--- config.mk ---
export PLATFORM = ihp-sg13g2
export DESIGN_NAME = rr_mux_reg_flat
export DESIGN_NICKNAME = d
export VERILOG_FILES = /design/src/rtl/rr_mux_reg_pkg.sv /design/src/rtl/rr_mux_reg_if.sv /design/src/rtl/rr_mux_reg_rr_arbiter.sv /design/src/rtl/rr_mux_reg.sv /design/src/flat_wrapper.sv
export SDC_FILE = /design/constraint.sdc
export NUM_CORES = 1
export LEC_CHECK = 0
export BUFFER_PORTS_ARGS = -buffer_cell sg13g2_buf_4
export CAP_MARGIN = 20
export CORE_MARGIN = 25
export CORE_UTILIZATION = 30
export DETAILED_ROUTE_END_ITERATION = 8
export HOLD_SLACK_MARGIN = 0.15
export PLACE_DENSITY_LB_ADDON = 0.05
export SLEW_MARGIN = 5
export SYNTH_ARGS = -nofsm -noshare
export SYNTH_HDL_FRONTEND = slang
export SYNTH_HIERARCHICAL = 1
export SYNTH_SLANG_ARGS = --single-unit
--- constraint.sdc ---
create_clock -name clk -period 3.9 [get_ports clk]
set_input_delay 0.195 -clock clk [delete_from_list [all_inputs] [get_ports clk]]
set_output_delay 0.195 -clock clk [all_outputs]
set_load 0.01 [all_outputs]
--- src/rtl/rr_mux_reg_pkg.sv ---
// Shared definitions for the round-robin register mux: mode encoding and
// the channel-index width helper.
package rr_mux_reg_pkg;

    // Encoding of force_en: 0 selects round-robin, 1 selects fixed channel.
    typedef enum logic {
        ROUND_ROBIN = 1'b0,
        FIXED       = 1'b1
    } mode_e;

    // Channel-index width; never narrower than one bit.
    function automatic int sel_width(input int n);
        return (n > 1) ? $clog2(n) : 1;
    endfunction

endpackage

--- src/rtl/rr_mux_reg_if.sv ---
// Bundle of the upstream channels, the mode controls and the registered
// downstream port of the round-robin register mux.
interface rr_mux_reg_if
    import rr_mux_reg_pkg::*;
#(
    parameter int WIDTH = 8,
    parameter int N     = 4
);
    localparam int SELW = sel_width(N);

    logic [N*WIDTH-1:0] in_data;
    logic [N-1:0]       in_valid;
    logic [N-1:0]       in_ready;
    logic               force_en;
    logic [SELW-1:0]    force_sel;
    logic [WIDTH-1:0]   out_data;
    logic [SELW-1:0]    out_ch;
    logic               out_valid;
    logic               out_ready;

    // Environment side: drives channels, mode and downstream ready.
    modport master (
        output in_data, in_valid, force_en, force_sel, out_ready,
        input  in_ready, out_data, out_ch, out_valid
    );

    // Mux side.
    modport slave (
        input  in_data, in_valid, force_en, force_sel, out_ready,
        output in_ready, out_data, out_ch, out_valid
    );
endinterface

--- src/rtl/rr_mux_reg_rr_arbiter.sv ---
// Round-robin priority search: the first requester after ptr (wrapping
// modulo N) wins. Purely combinational.
module rr_arbiter #(
    parameter int N    = 4,
    parameter int SELW = 2
) (
    input  logic [N-1:0]    req,
    input  logic [SELW-1:0] ptr,
    input  logic            enable,
    output logic [N-1:0]    grant,
    output logic [SELW-1:0] grant_idx,
    output logic            grant_valid
);
    logic            found;
    logic [SELW-1:0] win_idx;
    int              cand;

    // Scan ptr+1 .. ptr+N (ptr itself last) and keep the first hit.
    always_comb begin
        found   = 1'b0;
        win_idx = '0;
        cand    = 0;
        for (int off = 1; off <= N; off++) begin
            cand = int'(ptr) + off;
            if (cand >= N) begin
                cand = cand - N;
            end
            if (!found && req[cand[SELW-1:0]]) begin
                found   = 1'b1;
                win_idx = cand[SELW-1:0];
            end
        end
    end

    assign grant_valid = enable && found;
    assign grant_idx   = win_idx;

    for (genvar gi = 0; gi < N; gi++) begin : g_onehot
        assign grant[gi] = grant_valid && (win_idx == SELW'(gi));
    end

endmodule

--- src/rtl/rr_mux_reg.sv ---
// N-channel mux with a single-word registered output. Channels are picked
// round-robin or forced to one index; a new word is accepted whenever the
// output register is empty or being drained in the same cycle.
module rr_mux_reg
    import rr_mux_reg_pkg::*;
#(
    parameter int WIDTH = 8,
    parameter int N     = 4
) (
    input  logic         clk,
    input  logic         rst_n,
    rr_mux_reg_if.slave  bus
);
    localparam int SELW  = sel_width(N);
    localparam int SLOTS = 2 ** SELW;

    mode_e            mode;
    logic             load_en;
    logic             transfer;
    logic             force_in_range;
    logic             fix_any;
    logic             rr_any;
    logic             any_grant;
    logic [N-1:0]     fix_grant;
    logic [N-1:0]     rr_grant;
    logic [N-1:0]     grant;
    logic [SELW-1:0]  rr_idx;
    logic [SELW-1:0]  sel_idx;
    logic [SELW-1:0]  ptr;
    logic [WIDTH-1:0] ch_data [SLOTS];
    logic [WIDTH-1:0] out_data;
    logic [SELW-1:0]  out_ch;
    logic             out_valid;

    // Unpack channels; index slots beyond N read as zero so the data
    // select never addresses outside the array.
    for (genvar gi = 0; gi < SLOTS; gi++) begin : g_unpack
        if (gi < N) begin : g_real
            assign ch_data[gi] = bus.in_data[gi*WIDTH +: WIDTH];
        end else begin : g_pad
            assign ch_data[gi] = '0;
        end
    end

    assign mode    = mode_e'(bus.force_en);
    assign load_en = !out_valid || bus.out_ready;

    // Fixed mode: only force_sel may win, and only if it is a real channel.
    assign force_in_range = 32'(bus.force_sel) < 32'(N);
    assign fix_any        = force_in_range && bus.in_valid[bus.force_sel];

    for (genvar gi = 0; gi < N; gi++) begin : g_fix
        assign fix_grant[gi] = fix_any && (bus.force_sel == SELW'(gi));
    end

    rr_arbiter #(
        .N    (N),
        .SELW (SELW)
    ) u_arb (
        .req         (bus.in_valid),
        .ptr         (ptr),
        .enable      (mode == ROUND_ROBIN),
        .grant       (rr_grant),
        .grant_idx   (rr_idx),
        .grant_valid (rr_any)
    );

    // Pick the grant source for the current mode; switching mode takes
    // effect immediately because this path is combinational.
    always_comb begin
        grant     = '0;
        sel_idx   = '0;
        any_grant = 1'b0;
        if (mode == FIXED) begin
            grant     = fix_grant;
            sel_idx   = bus.force_sel;
            any_grant = fix_any;
        end else begin
            grant     = rr_grant;
            sel_idx   = rr_idx;
            any_grant = rr_any;
        end
    end

    // Ready is withheld during reset so nothing is accepted then.
    assign transfer     = rst_n && load_en && any_grant;
    assign bus.in_ready = transfer ? grant : '0;

    // Output register and round-robin pointer; ptr moves only on a transfer.
    always_ff @(posedge clk) begin
        if (!rst_n) begin
            out_valid <= 1'b0;
            out_data  <= '0;
            out_ch    <= '0;
            ptr       <= SELW'(N - 1);
        end else if (transfer) begin
            out_valid <= 1'b1;
            out_data  <= ch_data[sel_idx];
            out_ch    <= sel_idx;
            ptr       <= sel_idx;
        end else if (bus.out_ready) begin
            out_valid <= 1'b0;
        end
    end

    assign bus.out_data  = out_data;
    assign bus.out_ch    = out_ch;
    assign bus.out_valid = out_valid;

endmodule

--- src/flat_wrapper.sv ---
// flat-port wrapper written by rule: the top's interface ports become plain ports
module rr_mux_reg_flat import rr_mux_reg_pkg::*;
#(
    parameter int WIDTH = 8,
    parameter int N     = 4
)
  (clk, rst_n, bus_in_data, bus_in_valid, bus_force_en, bus_force_sel, bus_out_ready, bus_in_ready, bus_out_data, bus_out_ch, bus_out_valid);
  rr_mux_reg_if #(.WIDTH(WIDTH), .N(N)) bus_i ();
  input  logic clk;
  input  logic rst_n;
  input wire logic [$bits(bus_i.in_data)-1:0] bus_in_data;
  input wire logic [$bits(bus_i.in_valid)-1:0] bus_in_valid;
  input wire logic [$bits(bus_i.force_en)-1:0] bus_force_en;
  input wire logic [$bits(bus_i.force_sel)-1:0] bus_force_sel;
  input wire logic [$bits(bus_i.out_ready)-1:0] bus_out_ready;
  output wire logic [$bits(bus_i.in_ready)-1:0] bus_in_ready;
  output wire logic [$bits(bus_i.out_data)-1:0] bus_out_data;
  output wire logic [$bits(bus_i.out_ch)-1:0] bus_out_ch;
  output wire logic [$bits(bus_i.out_valid)-1:0] bus_out_valid;
  assign bus_i.in_data = bus_in_data;
  assign bus_i.in_valid = bus_in_valid;
  assign bus_i.force_en = bus_force_en;
  assign bus_i.force_sel = bus_force_sel;
  assign bus_i.out_ready = bus_out_ready;
  assign bus_in_ready = bus_i.in_ready;
  assign bus_out_data = bus_i.out_data;
  assign bus_out_ch = bus_i.out_ch;
  assign bus_out_valid = bus_i.out_valid;
  rr_mux_reg #(.WIDTH(WIDTH), .N(N)) u_core (.clk(clk), .rst_n(rst_n), .bus(bus_i));
endmodule
==> results of run 1 <==
synth_stat cells:
library cell	count
nor2_1	1
nand2_1	13
and2_1	2
nor3_1	5
a221oi_1	1
buf_4	2
a21oi_1	5
and3_1	5
nor4_1	2
inv_1	7
a22oi_1	2
buf_8	1
dfrbpq_1	13
a21o_1	2
buf_1	2
nand3_1	3
nand2b_2	1
or2_1	1
o21ai_1	12
nand2b_1	3
mux4_1	8
nand3b_1	10
or3_1	1
tiehi	1
mux2_2	2
mux2_1	3
nor2_2	2
nor2b_2	2
nor2b_1	3
metal layers:
metal | up-vias | track usage (%) | routed length (um)
Metal3 | 10 | 6.924 | 2302
Metal5 | - | 0 | 0
Metal4 | 0 | 0 | 56
Metal1 | 569 | - | -
Metal2 | 467 | 10.48 | 2801
metrics by stage:
stage,setup WS (ns),cells
2_1_floorplan,2.632,127
3_3_place_gp,2.131,184
3_5_place_dp,2.126,184
4_1_cts,2.172,188
5_1_grt,2.014,188
6_report,2.154,188
state kept, by name, indices dropped and copies added, names as in the netlist:
| name | flops |
|---|---|
| u_core/bus.out_ch | 2 |
| u_core/bus.out_data | 8 |
| u_core/bus.out_valid | 1 |
| u_core/ptr | 2 |
placed cells by master (no fill, tap or decap), drive strengths merged:
master	count
mux2	5
a21o	2
a221oi	1
nand3	3
inv	8
nor2	3
dfrbpq	13
a21oi	5
nand2	13
nand2b	4
nand3b	10
nor4	2
a22oi	2
tiehi	13
mux4	8
or3	1
buf	65
and2	2
nor2b	5
and3	5
o21ai	12
nor3	5
or2	1
worst max-delay path by stage:
stage | to | slack (ns) | cells past startpoint
after global placement | u_core/bus.out_data[0] | 2.13 | 9
final | bus_in_ready[1] | 2.15 | 12
after detailed placement | u_core/bus.out_data[6] | 2.13 | 9
after global routing | bus_in_ready[1] | 2.01 | 12
after floorplan | u_core/bus.out_data[0] | 2.63 | 8
after CTS | bus_in_ready[1] | 2.17 | 12
area by class of cell:
cell class / instances / area [um2]
Fill cell: 353 / 3155
Timing Repair Buffer: 62 / 856.4
Inverter: 7 / 38.10
Clock inverter: 1 / 5.443
Sequential cell: 13 / 636.9
Clock buffer: 3 / 43.55
Tie cell: 13 / 94.35
Multi-Input combinational cell: 89 / 1158
worst register-to-register path: stages (launching register included):
cell      delay [ns]
dfrbpq_1        0.24
nand2_1         0.06
a21oi_1         0.07
o21ai_1         0.23
mux2_1          0.24
buf_1           0.31
mux4_1          0.31
nand3b_1        0.06
o21ai_1         0.05
cells by family (layout without fill, tap and decap cells):
logic type / after synthesis / in the layout / synth area share, %
buffers and inverters: 12 / 73 / 5.519
other: 1 / 13 / 0.3806
AOI/OAI and AO/OA: 22 / 22 / 11.32
DFF: 13 / 13 / 33.40
muxes: 13 / 13 / 20.93
and+or+nand+nor: 54 / 54 / 28.45
power breakdown:
group	total [W]	switching, W	internal (W)
clock	0.0000575	0.0000281	0.0000292
sequential	0.000201	0.00000579	0.000195
combinational	0.000115	0.0000442	0.0000703
total	0.000373	0.0000782	0.000295
==> flow_summary.rst, run 1 <==
.. list-table::
   :header-rows: 1

   * - Metric
     - Value
   * - Worst hold path depth
     - 2
   * - Depth of the worst register-to-register path
     - 8
   * - Cell type group with the largest total delay on the critical path
     - buffers and inverters
   * - Reg2reg setup slack
     - 2.23 ns
   * - Number of max-fanout violations in the final report
     - 0
   * - Count of port buffers added during placement
     - 56
   * - Synthesized area per cell
     - 16.58 um2
   * - Worst hold slack across all endpoints
     - around 0.17 ns
   * - Antenna viol nets, final
     - 0
   * - Clock buffer count from CTS
     - 3
   * - Element type at the critical path end
     - output port
   * - End of the worst hold path
     - u_core/ptr[1]
   * - Clock transition time at the flip-flop clock pins of the worst setup and hold paths
     - 0.05 ns
   * - Total Die Area
     - 0.01683 mm2
   * - CP Buf/Inv Count
     - 5
   * - First-pass GRT wire length
     - 8.136 mm
   * - Overflow left after global routing
     - 0
   * - Total number of H-tree levels
     - 1
   * - Transition time at the pin with the least slew margin
     - around 0.32 ns
   * - Top-Level Pins
     - 57
   * - Class of the tightest hold or removal check
     - primary input to flip-flop
   * - Critical Setup Path Class
     - primary input to output port
   * - Signed area change from the synthesized netlist to the final layout
     - 48.53%
   * - Data required time at the worst endpoint
     - between 3 and 4 ns
   * - Post-DP HPWL
     - about 4.5 mm
   * - Starting Density
     - 31.85%
   * - Nets
     - 231
   * - Total track usage
     - 4.255%
   * - Final cycle utilization of the critical path
     - 44.78%
   * - Clock tree from TritonCTS
     - built
   * - Post-synth design cell area
     - 0.001907 mm2
   * - Antenna Diode Count
     - 0
   * - Worst endpoint data arrival time
     - 1.55 ns
   * - Post-route standard cell area excluding fillers
     - around 0.0028 mm2
   * - Number of storage elements in the synthesis netlist
     - 13
   * - Peak VDD IR
     - roughly 740 uV
   * - Final count of pins violating max slew
     - 0
   * - Number of tap cells added at floorplan
     - 0
   * - Unrepaired setup endpoints after global routing
     - no
   * - Cell area after placement
     - between 0.002 and 0.003 mm2
   * - Number of vias after detailed routing
     - 1046
   * - Initial DRT Pass Iterations
     - 4
   * - Number of synthesis warnings
     - 5
   * - Max-cap violations
     - 0
   * - Core footprint
     - 0.005988 mm2
   * - Final core utilization
     - 47.30%
   * - Remaining max-slew budget at the tightest pin
     - 87.42%
   * - Worst-case clock buffer depth
     - 2
   * - WL/cell
     - 27.45 um
   * - Cells resized by post-CTS repair
     - 0
   * - Number of DRC violations after detailed routing
     - 0
   * - Gpl congestion
     - 0.5352
   * - Synth cell types
     - 29
   * - Critical path cell sequence
     - buf_4 > or2_1 > nor3_1 > nand2b_1 > inv_1 > nor2b_1 > a221oi_1 > buf_1 > buf_1 > nand2b_2 > a21oi_1 > buf_4
   * - Leak Pwr
     - 218.6 nW
   * - Final count of negative-setup-slack endpoints
     - 0
   * - Clock Latency Late Sink
     - about 0.17 ns
   * - Fmax
     - 0.5726 GHz
   * - Beginning of the worst register-to-register path
     - u_core/ptr[1]
   * - Number of hold violations in the final report
     - 0
   * - Maximum fanout along the worst path
     - 7
   * - Crit path launch
     - bus_in_valid[3]
   * - Standard cell with the maximum stage delay on the critical path
     - buf_1
   * - Worst Skew
     - 0.002564 ns
   * - Vertical extent of the die
     - between 100 and 150 um
   * - Share of synthesized area occupied by flip-flops and latches
     - 33.40%
   * - Vias per inst
     - ~5.6
   * - Number of antenna violations at the first check in global routing
     - 0
   * - Tot Pwr
     - between 0.0003 and 0.0004 W
   * - Most area-consuming cells after synthesis
     - dfrbpq_1 (33%), mux4_1 (16%), nand3b_1 (6.7%), o21ai_1 (5.7%), nand2_1 (4.9%)
   * - Startpoint of the worst hold path
     - rst_n
   * - Width of the chip
     - 129.7 um
   * - Number of violations reported at the end of detailed-routing iteration 0
     - 34
   * - Top-area cell type share of the netlist area
     - around a third
   * - Sink count of the clock tree
     - 13
   * - Number of buffers inserted for hold repair after clock tree synthesis
     - 0
   * - Post-Route WL
     - approximately 5.2 mm
   * - Power per standard cell area
     - approximately 130 mW/mm2
   * - Critical Path Source Type
     - primary input
   * - Synth Instances
     - roughly 120
   * - Area leader, netlist
     - dfrbpq_1
   * - Post-CTS Setup Repair Bufs
     - 0
   * - Largest net degree at the start of global routing
     - 9
   * - Outcome
     - finished clean
   * - Cell at the root of the clock tree
     - buf_4
   * - Minimum period implied by the final worst setup slack
     - 1.746 ns
   * - Ratio of cells with drive above 1 in the final layout
     - around a third
   * - Final TNS setup
     - 0 ns
   * - Maximum cell stage delay along the critical path
     - 0.20 ns
   * - Placement row count
     - 20
   * - Destination of the worst register-to-register timing path
     - u_core/bus.out_data[3]
   * - Vias in the first global route
     - between 1000 and 1500
No activity file was read; power rests on OpenSTA's default activity.
==> inputs of run 2 (changes only) <==
==> constraint.sdc (replaced) <==
create_clock -name clk -period 1.65 [get_ports clk]
set_input_delay 0.0825 -clock clk [delete_from_list [all_inputs] [get_ports clk]]
set_output_delay 0.0825 -clock clk [all_outputs]
set_load 0.01 [all_outputs]
==> run 2 against run 1 <==
Sequential power up 140%. Die area unchanged. Flip-flop and latch count unchanged. Cell count up 1.6%. Clock-buffer cell count unchanged. Register-to-register slack worse by 2.1 ns. Critical path type is now flip-flop to flip-flop. Largest cell class unchanged. Highest routed layer unchanged.
==> flow_summary.rst, run 2 (synthesized netlist as in run 1, its figures left out) <==
.. list-table::
   :header-rows: 1

   * - Metric
     - Value
   * - Reported net switching power
     - between 0.00015 and 0.0002 W
   * - Cell type group with the largest total delay on the critical path
     - multiplexers
   * - Depth of the worst register-to-register path
     - 8
   * - Nets
     - about 230
   * - Ratio of cells with drive above 1 in the final layout
     - 35.08%
   * - Most common library cell in the layout ignoring fill and taps
     - buf_4
   * - First-pass GRT wire length
     - 8.244 mm
   * - Data required time at the worst endpoint
     - ~1.7 ns
   * - Critical Setup Path Class
     - flip-flop to flip-flop
   * - Outcome
     - finished clean
   * - Wire length the detailed router placed on Metal2
     - 3.114 mm
   * - Final count of negative-setup-slack endpoints
     - 0
   * - Switching share of total power
     - 21.38%
   * - Clock Latency Late Sink
     - 0.18 ns
   * - Vias per inst
     - 5.372
   * - Share of power burned in the clock network
     - about 16%
   * - Cell at the root of the clock tree
     - buf_4
   * - Post-Route WL
     - 5.335 mm
   * - Maximum cell stage delay along the critical path
     - 0.26 ns
   * - Number of hold violations in the final report
     - 0
   * - WL Metal3
     - 2.188 mm
   * - Destination of the worst register-to-register timing path
     - u_core/bus.out_data[0]
   * - WL/cell
     - 27.93 um
   * - Placement row count
     - 20
   * - CP Buf/Inv Count
     - 1
   * - Number of tap cells added at floorplan
     - 0
   * - Maximum fanout along the worst path
     - 7
   * - Final TNS setup
     - 0 ns
   * - Worst endpoint data arrival time
     - approximately 1.6 ns
   * - Remaining max-slew budget at the tightest pin
     - about four fifths
   * - Critical Path Source Type
     - flip-flop
   * - Number of flip-flops in the largest register
     - 8
   * - Top library cells by usage in the layout, fill and taps aside
     - buf_4 (59), nand2_1 (13), dfrbpq_1 (13), tiehi (13), o21ai_1 (12)
   * - Fmax
     - approximately 0.66 GHz
   * - Top flop regs
     - u_core/bus.out_data (8), u_core/bus.out_ch (2), u_core/ptr (2)
   * - Vertical extent of the die
     - 129.7 um
   * - Pint
     - between 0.0006 and 0.0007 W
   * - Beginning of the worst register-to-register path
     - u_core/ptr[1]
   * - Unrepaired setup endpoints after global routing
     - no
   * - Proportion of power drawn by combinational gates
     - between 30% and 40%
   * - Initial DRT Pass Iterations
     - 4
   * - Overflow left after global routing
     - 0
   * - Number of max-fanout violations in the final report
     - 0
   * - Leak Pwr
     - 216.5 nW
   * - Antenna Diode Count
     - 0
   * - Power per standard cell area
     - 310.4 mW/mm2
   * - Vias in the first global route
     - 1138
   * - Max-cap violations
     - 0
   * - Clock transition time at the flip-flop clock pins of the worst setup and hold paths
     - roughly 0.050 ns
   * - Number of violations reported at the end of detailed-routing iteration 0
     - 65
   * - Total Metal4 wirelength after detailed routing
     - 31 um
   * - Number of vias after detailed routing
     - 1026
   * - Top-Level Pins
     - 57
   * - End of the worst hold path
     - u_core/bus.out_valid
   * - Number of antenna violations at the first check in global routing
     - 0
   * - Critical path cell sequence
     - mux2_1 > a22oi_1 > o21ai_1 > mux2_1 > buf_2 > mux4_1 > nand3b_1 > o21ai_1
   * - Cells resized by post-CTS repair
     - 0
   * - Starting Density
     - around a third
   * - Transition time at the pin with the least slew margin
     - 0.4660 ns
   * - Worst Skew
     - 0.005863 ns
   * - Minimum setup slack after placement
     - 0.1704 ns
   * - Sink count of the clock tree
     - 13
   * - Final cycle utilization of the critical path
     - between 90% and 100%
   * - Largest net degree at the start of global routing
     - 9
   * - Final core utilization
     - a little under half
   * - Core footprint
     - 0.005988 mm2
   * - Worst setup slack after layout
     - 0.1399 ns
   * - Total Die Area
     - roughly 0.017 mm2
   * - Total track usage
     - 4.342%
   * - Worst-case clock buffer depth
     - 2
   * - Worst hold path depth
     - 3
   * - Number of DRC violations after detailed routing
     - 0
   * - Clock tree from TritonCTS
     - built
   * - Peak VDD IR
     - 2059 uV
   * - Final count of pins violating max slew
     - 0
   * - Tot Pwr
     - 0.0008893 W
   * - Element type at the critical path end
     - flip-flop
   * - Startpoint of the worst hold path
     - bus_out_ready
   * - Standard cell with the maximum stage delay on the critical path
     - dfrbpq_1
   * - Seq pwr share
     - approximately 53%
   * - Signed area change from the synthesized netlist to the final layout
     - 50.24%
   * - Antenna viol nets, final
     - 0
   * - Class of the tightest hold or removal check
     - primary input to flip-flop
   * - Post-DP HPWL
     - 4.678 mm
   * - Clock buffer count from CTS
     - 3
   * - Minimum period implied by the final worst setup slack
     - 1.510 ns
   * - Width of the chip
     - between 100 and 150 um
   * - Count of port buffers added during placement
     - 56
   * - Largest reg by FF count
     - u_core/bus.out_data
   * - Gpl congestion
     - around 0.5
   * - Total number of H-tree levels
     - 1
   * - Reg2reg setup slack
     - 0.14 ns
## run 2: changes by cell type in the layout (fill, tap and decap cells not counted), sizes merged
cell         delta
buf             +2
dlygate4sd3     +1
## run 2: through the flow
| stage | hold WS (ns) | area, um2 | instances |
|---|---|---|---|
| 2_1_floorplan | 0.2075 | 1994 | 127 |
| 3_3_place_gp | 0.2541 | 2800 | 186 |
| 3_5_place_dp | 0.2486 | 2800 | 186 |
| 4_1_cts | 0.1738 | 2865 | 191 |
| 5_1_grt | 0.1773 | 2865 | 191 |
| 6_report | 0.1798 | 2865 | 191 |
## run 2: worst max-delay path by stage
stage | endpoint | from | cells after the start
final | u_core/bus.out_data[0] | u_core/ptr[1] | 8
after detailed placement | u_core/bus.out_data[0] | u_core/ptr[1] | 8
after CTS | u_core/bus.out_data[0] | u_core/ptr[1] | 8
after floorplan | u_core/bus.out_data[0] | u_core/ptr[1] | 8
after global placement | u_core/bus.out_data[0] | u_core/ptr[1] | 8
after global routing | u_core/bus.out_data[2] | u_core/ptr[1] | 8
## run 2: power by group through the flow
stage                     combinational, W  clock, W  sequential [W]
after floorplan                   0.000155         0        0.000482
after global placement            0.000276         0        0.000479
after detailed placement          0.000277         0        0.000481
after CTS                         0.000279  0.000154        0.000474
after global routing              0.000300  0.000163        0.000476
final                             0.000275  0.000141        0.000474
## run 2: area by class of cell
| class | instances | area, um2 |
|---|---|---|
| fillers | 356 | 3123 |
| clock buffers | 3 | 43.55 |
| inverters | 7 | 38.10 |
| tie cells | 13 | 94.35 |
| repair buffers | 65 | 889.1 |
| clock inverters | 1 | 5.443 |
| multi-input cells | 89 | 1158 |
| flip-flops and latches | 13 | 636.9 |
## run 2: tightest hold or removal path, delay by kind of cell
| kind | cells | cell delay (ns) |
|---|---|---|
| and+or+nand+nor | 1 | 0.10 |
| buffers and inverters | 1 | 0.07 |
| AOI/OAI and AO/OA | 1 | 0.07 |
## run 2: layer usage
| metal | up-vias | share of wire (%) | GRT usage [%] |
|---|---|---|---|
| Metal1 | 577 | - | - |
| Metal2 | 437 | 58 | 11.24 |
| Metal3 | 12 | 41 | 6.637 |
| Metal4 | 0 | 0.58 | 0 |
| Metal5 | - | 0 | 0 |
## run 2: what timing repair did
action	in CTS	in global routing
hold buffers	1	0
endpoints found under the hold margin	4	0
endpoints found under the setup margin	0	0
setup buffers	0	0
==> inputs of run 3 (changes only) <==
--- a/config.mk
+++ b/config.mk
@@ -12,6 +12,7 @@
 export DETAILED_ROUTE_END_ITERATION = 8
 export HOLD_SLACK_MARGIN = 0.15
 export PLACE_DENSITY_LB_ADDON = 0.05
+export RECOVER_POWER = 100
 export SLEW_MARGIN = 5
 export SYNTH_ARGS = -nofsm -noshare
 export SYNTH_HDL_FRONTEND = slang
==> run 3 against run 2 <==
Clock-buffer cell count did not move. Worst setup slack got worse by 0.00053 ns. Sequential share of layout area increased by 0.50 points. Utilization decreased by 1.1 points. Routed wire length rose by 0.21%. Sequential power about the same. Flip-flop and latch count did not move. Maximum frequency barely moved. First-iteration DRC count grew 11%. Register-to-register slack is essentially flat. Critical path depth unchanged. Clock power barely moved. Critical endpoint unchanged. Largest cell class unchanged.
==> flow_summary.rst, run 3 (synthesized netlist as in run 1, its figures left out) <==
.. list-table::
   :header-rows: 1

   * - Metric
     - Value
   * - Worst-case clock buffer depth
     - 2
   * - Reg2reg setup slack
     - 0.14 ns
   * - Area taken by multi-input logic gates
     - around 0.0012 mm2
   * - Vertical extent of the die
     - about 130 um
   * - Width of the chip
     - 129.7 um
   * - Outcome
     - finished clean
   * - Signed area change from the synthesized netlist to the final layout
     - 46.91%
   * - Destination of the worst register-to-register timing path
     - u_core/bus.out_data[0]
   * - Vias per inst
     - 5.419
   * - Number of antenna violations at the first check in global routing
     - 0
   * - Total number of H-tree levels
     - 1
   * - Starting Density
     - a little under a third
   * - Class of the tightest hold or removal check
     - primary input to flip-flop
   * - Startpoint of the worst hold path
     - bus_out_ready
   * - Number of violations reported at the end of detailed-routing iteration 0
     - a little over 70
   * - Fmax
     - around 0.66 GHz
   * - Antenna viol nets, final
     - 0
   * - Largest reg by FF count
     - u_core/bus.out_data
   * - Total Die Area
     - approximately 0.017 mm2
   * - Cell at the root of the clock tree
     - buf_4
   * - Clock buffer count from CTS
     - 3
   * - Antenna Diode Count
     - 0
   * - Final count of negative-setup-slack endpoints
     - 0
   * - Placed insts
     - 186
   * - Max-cap violations
     - 0
   * - Pint
     - about 0.0007 W
   * - Total track usage
     - 4.342%
   * - Vias in the first global route
     - 1138
   * - Post-DP HPWL
     - 4.678 mm
   * - Number of max-fanout violations in the final report
     - 0
   * - Unrepaired setup endpoints after global routing
     - no
   * - First-pass GRT wire length
     - 8.244 mm
   * - End of the worst hold path
     - u_core/bus.out_valid
   * - Worst hold slack across all endpoints
     - between 0.15 and 0.2 ns
   * - Critical Path Source Type
     - flip-flop
   * - Post-route standard cell area excluding fillers
     - 0.002801 mm2
   * - Switching share of total power
     - 21.56%
   * - Depth of the worst register-to-register path
     - 8
   * - Wire length the detailed router placed on Metal2
     - approximately 3.1 mm
   * - Top-Level Pins
     - 57
   * - Transition time at the pin with the least slew margin
     - 0.4710 ns
   * - Number of buffers inserted for hold repair after clock tree synthesis
     - 1
   * - Post-Route WL
     - 5.346 mm
   * - Overflow left after global routing
     - 0
   * - Cells resized by post-CTS repair
     - 0
   * - Gpl congestion
     - 0.5022
   * - Number of DRC violations after detailed routing
     - 0
   * - Share of power burned in the clock network
     - 16.1%
   * - Element type at the critical path end
     - flip-flop
   * - Largest net degree at the start of global routing
     - 9
   * - Number of vias after detailed routing
     - between 1000 and 1500
   * - Worst hold path depth
     - 3
   * - Final count of pins violating max slew
     - 0
   * - WL Metal3
     - about 2.2 mm
   * - Number of tap cells added at floorplan
     - 0
   * - Maximum fanout along the worst path
     - 7
   * - Seq pwr share
     - 54.0%
   * - Post-CTS Setup Repair Bufs
     - 0
   * - Proportion of power drawn by combinational gates
     - between 20 and 30%
   * - Clock transition time at the flip-flop clock pins of the worst setup and hold paths
     - about 0.050 ns
   * - Number of flip-flops in the largest register
     - 8
   * - Sink count of the clock tree
     - 13
   * - Final TNS setup
     - 0 ns
   * - Most common library cell in the layout ignoring fill and taps
     - buf_4
   * - Cell area after placement
     - 0.002800 mm2
   * - Worst endpoint data arrival time
     - 1.55 ns
   * - Core footprint
     - 0.005988 mm2
   * - Final core utilization
     - between 40 and 50%
   * - Top flop regs
     - u_core/bus.out_data (8), u_core/bus.out_ch (2), u_core/ptr (2)
   * - Total Metal4 wirelength after detailed routing
     - 28 um
   * - Ratio of cells with drive above 1 in the final layout
     - 28.27%
   * - Final cycle utilization of the critical path
     - approximately 92%
   * - Remaining max-slew budget at the tightest pin
     - 81.22%
   * - Power per standard cell area
     - 312.0 mW/mm2
   * - Placement row count
     - 20
   * - Data required time at the worst endpoint
     - approximately 1.7 ns
   * - Minimum period implied by the final worst setup slack
     - between 1.5 and 2 ns
   * - Beginning of the worst register-to-register path
     - u_core/ptr[1]
   * - WL/cell
     - 27.99 um
   * - Worst Skew
     - 0.005827 ns
   * - Critical Setup Path Class
     - flip-flop to flip-flop
   * - Leak Pwr
     - around 220 nW
   * - Filler cell count
     - 363
   * - Peak VDD IR
     - between 2000 and 2500 uV
   * - Top library cells by usage in the layout, fill and taps aside
     - buf_4 (47), buf_1 (15), nand2_1 (13), dfrbpq_1 (13), tiehi (13)
   * - Clock tree from TritonCTS
     - built
   * - Number of standard cells in the layout, taps in and fillers out
     - 191
   * - Number of hold violations in the final report
     - 0
   * - Clock Latency Late Sink
     - 0.18 ns
   * - Nets
     - 234
   * - Count of port buffers added during placement
     - 56
   * - Flip-flop and latch area
     - 636.9 um2
   * - Reported net switching power
     - 0.0001885 W
   * - Initial DRT Pass Iterations
     - 4
[run 3: per-layer routing]
| layer | track usage, % | share of wire, % | up-vias |
|---|---|---|---|
| Metal5 | 0 | 0 | - |
| Metal4 | 0 | 0.52 | 0 |
| Metal3 | 6.637 | 41 | 10 |
| Metal2 | 11.24 | 59 | 448 |
| Metal1 | - | - | 577 |
[run 3: how the worst max path moves through the flow]
stage / depth (start not counted) / startpoint / slack [ns] / end
6_report: 8 / u_core/ptr[1] / 0.14 / u_core/bus.out_data[0]
5_1_grt: 8 / u_core/ptr[1] / 0.03 / u_core/bus.out_data[2]
3_5_place_dp: 8 / u_core/ptr[1] / 0.17 / u_core/bus.out_data[0]
3_3_place_gp: 8 / u_core/ptr[1] / 0.19 / u_core/bus.out_data[0]
4_1_cts: 8 / u_core/ptr[1] / 0.13 / u_core/bus.out_data[0]
2_1_floorplan: 8 / u_core/ptr[1] / 0.38 / u_core/bus.out_data[0]
[run 3: area by class of cell]
type,instances,area share (%)
Timing Repair Buffer,65,29.66
Clock buffer,3,1.554
Clock inverter,1,0.1943
Multi-Input combinational cell,89,41.13
Sequential cell,13,22.73
Tie cell,13,3.368
Inverter,7,1.360
[run 3: critical path, stage by stage, from the launching register on]
cell and delay, ns:
dfrbpq_1 0.25, mux2_1 0.19, a22oi_1 0.08, o21ai_1 0.14, mux2_1 0.16, buf_2 0.15
mux4_1 0.23, nand3b_1 0.11, o21ai_1 0.06
[run 3: per-stage QoR]
stage	setup WS, ns	total power, W
final	0.1394	0.0008741
after floorplan	0.3817	0.0006373
after global routing	0.02798	0.0009237
after global placement	0.1944	0.0007554
after CTS	0.1349	0.0009071
after detailed placement	0.1704	0.0007578
[run 3: power groups by stage]
stage	clock network (W)	registers, W	logic, W
floorplan	0	0.000482	0.000155
global placement	0	0.000479	0.000276
detailed placement	0	0.000481	0.000277
CTS	0.000154	0.000474	0.000279
global route	0.000163	0.000474	0.000287
finish	0.000141	0.000472	0.000261
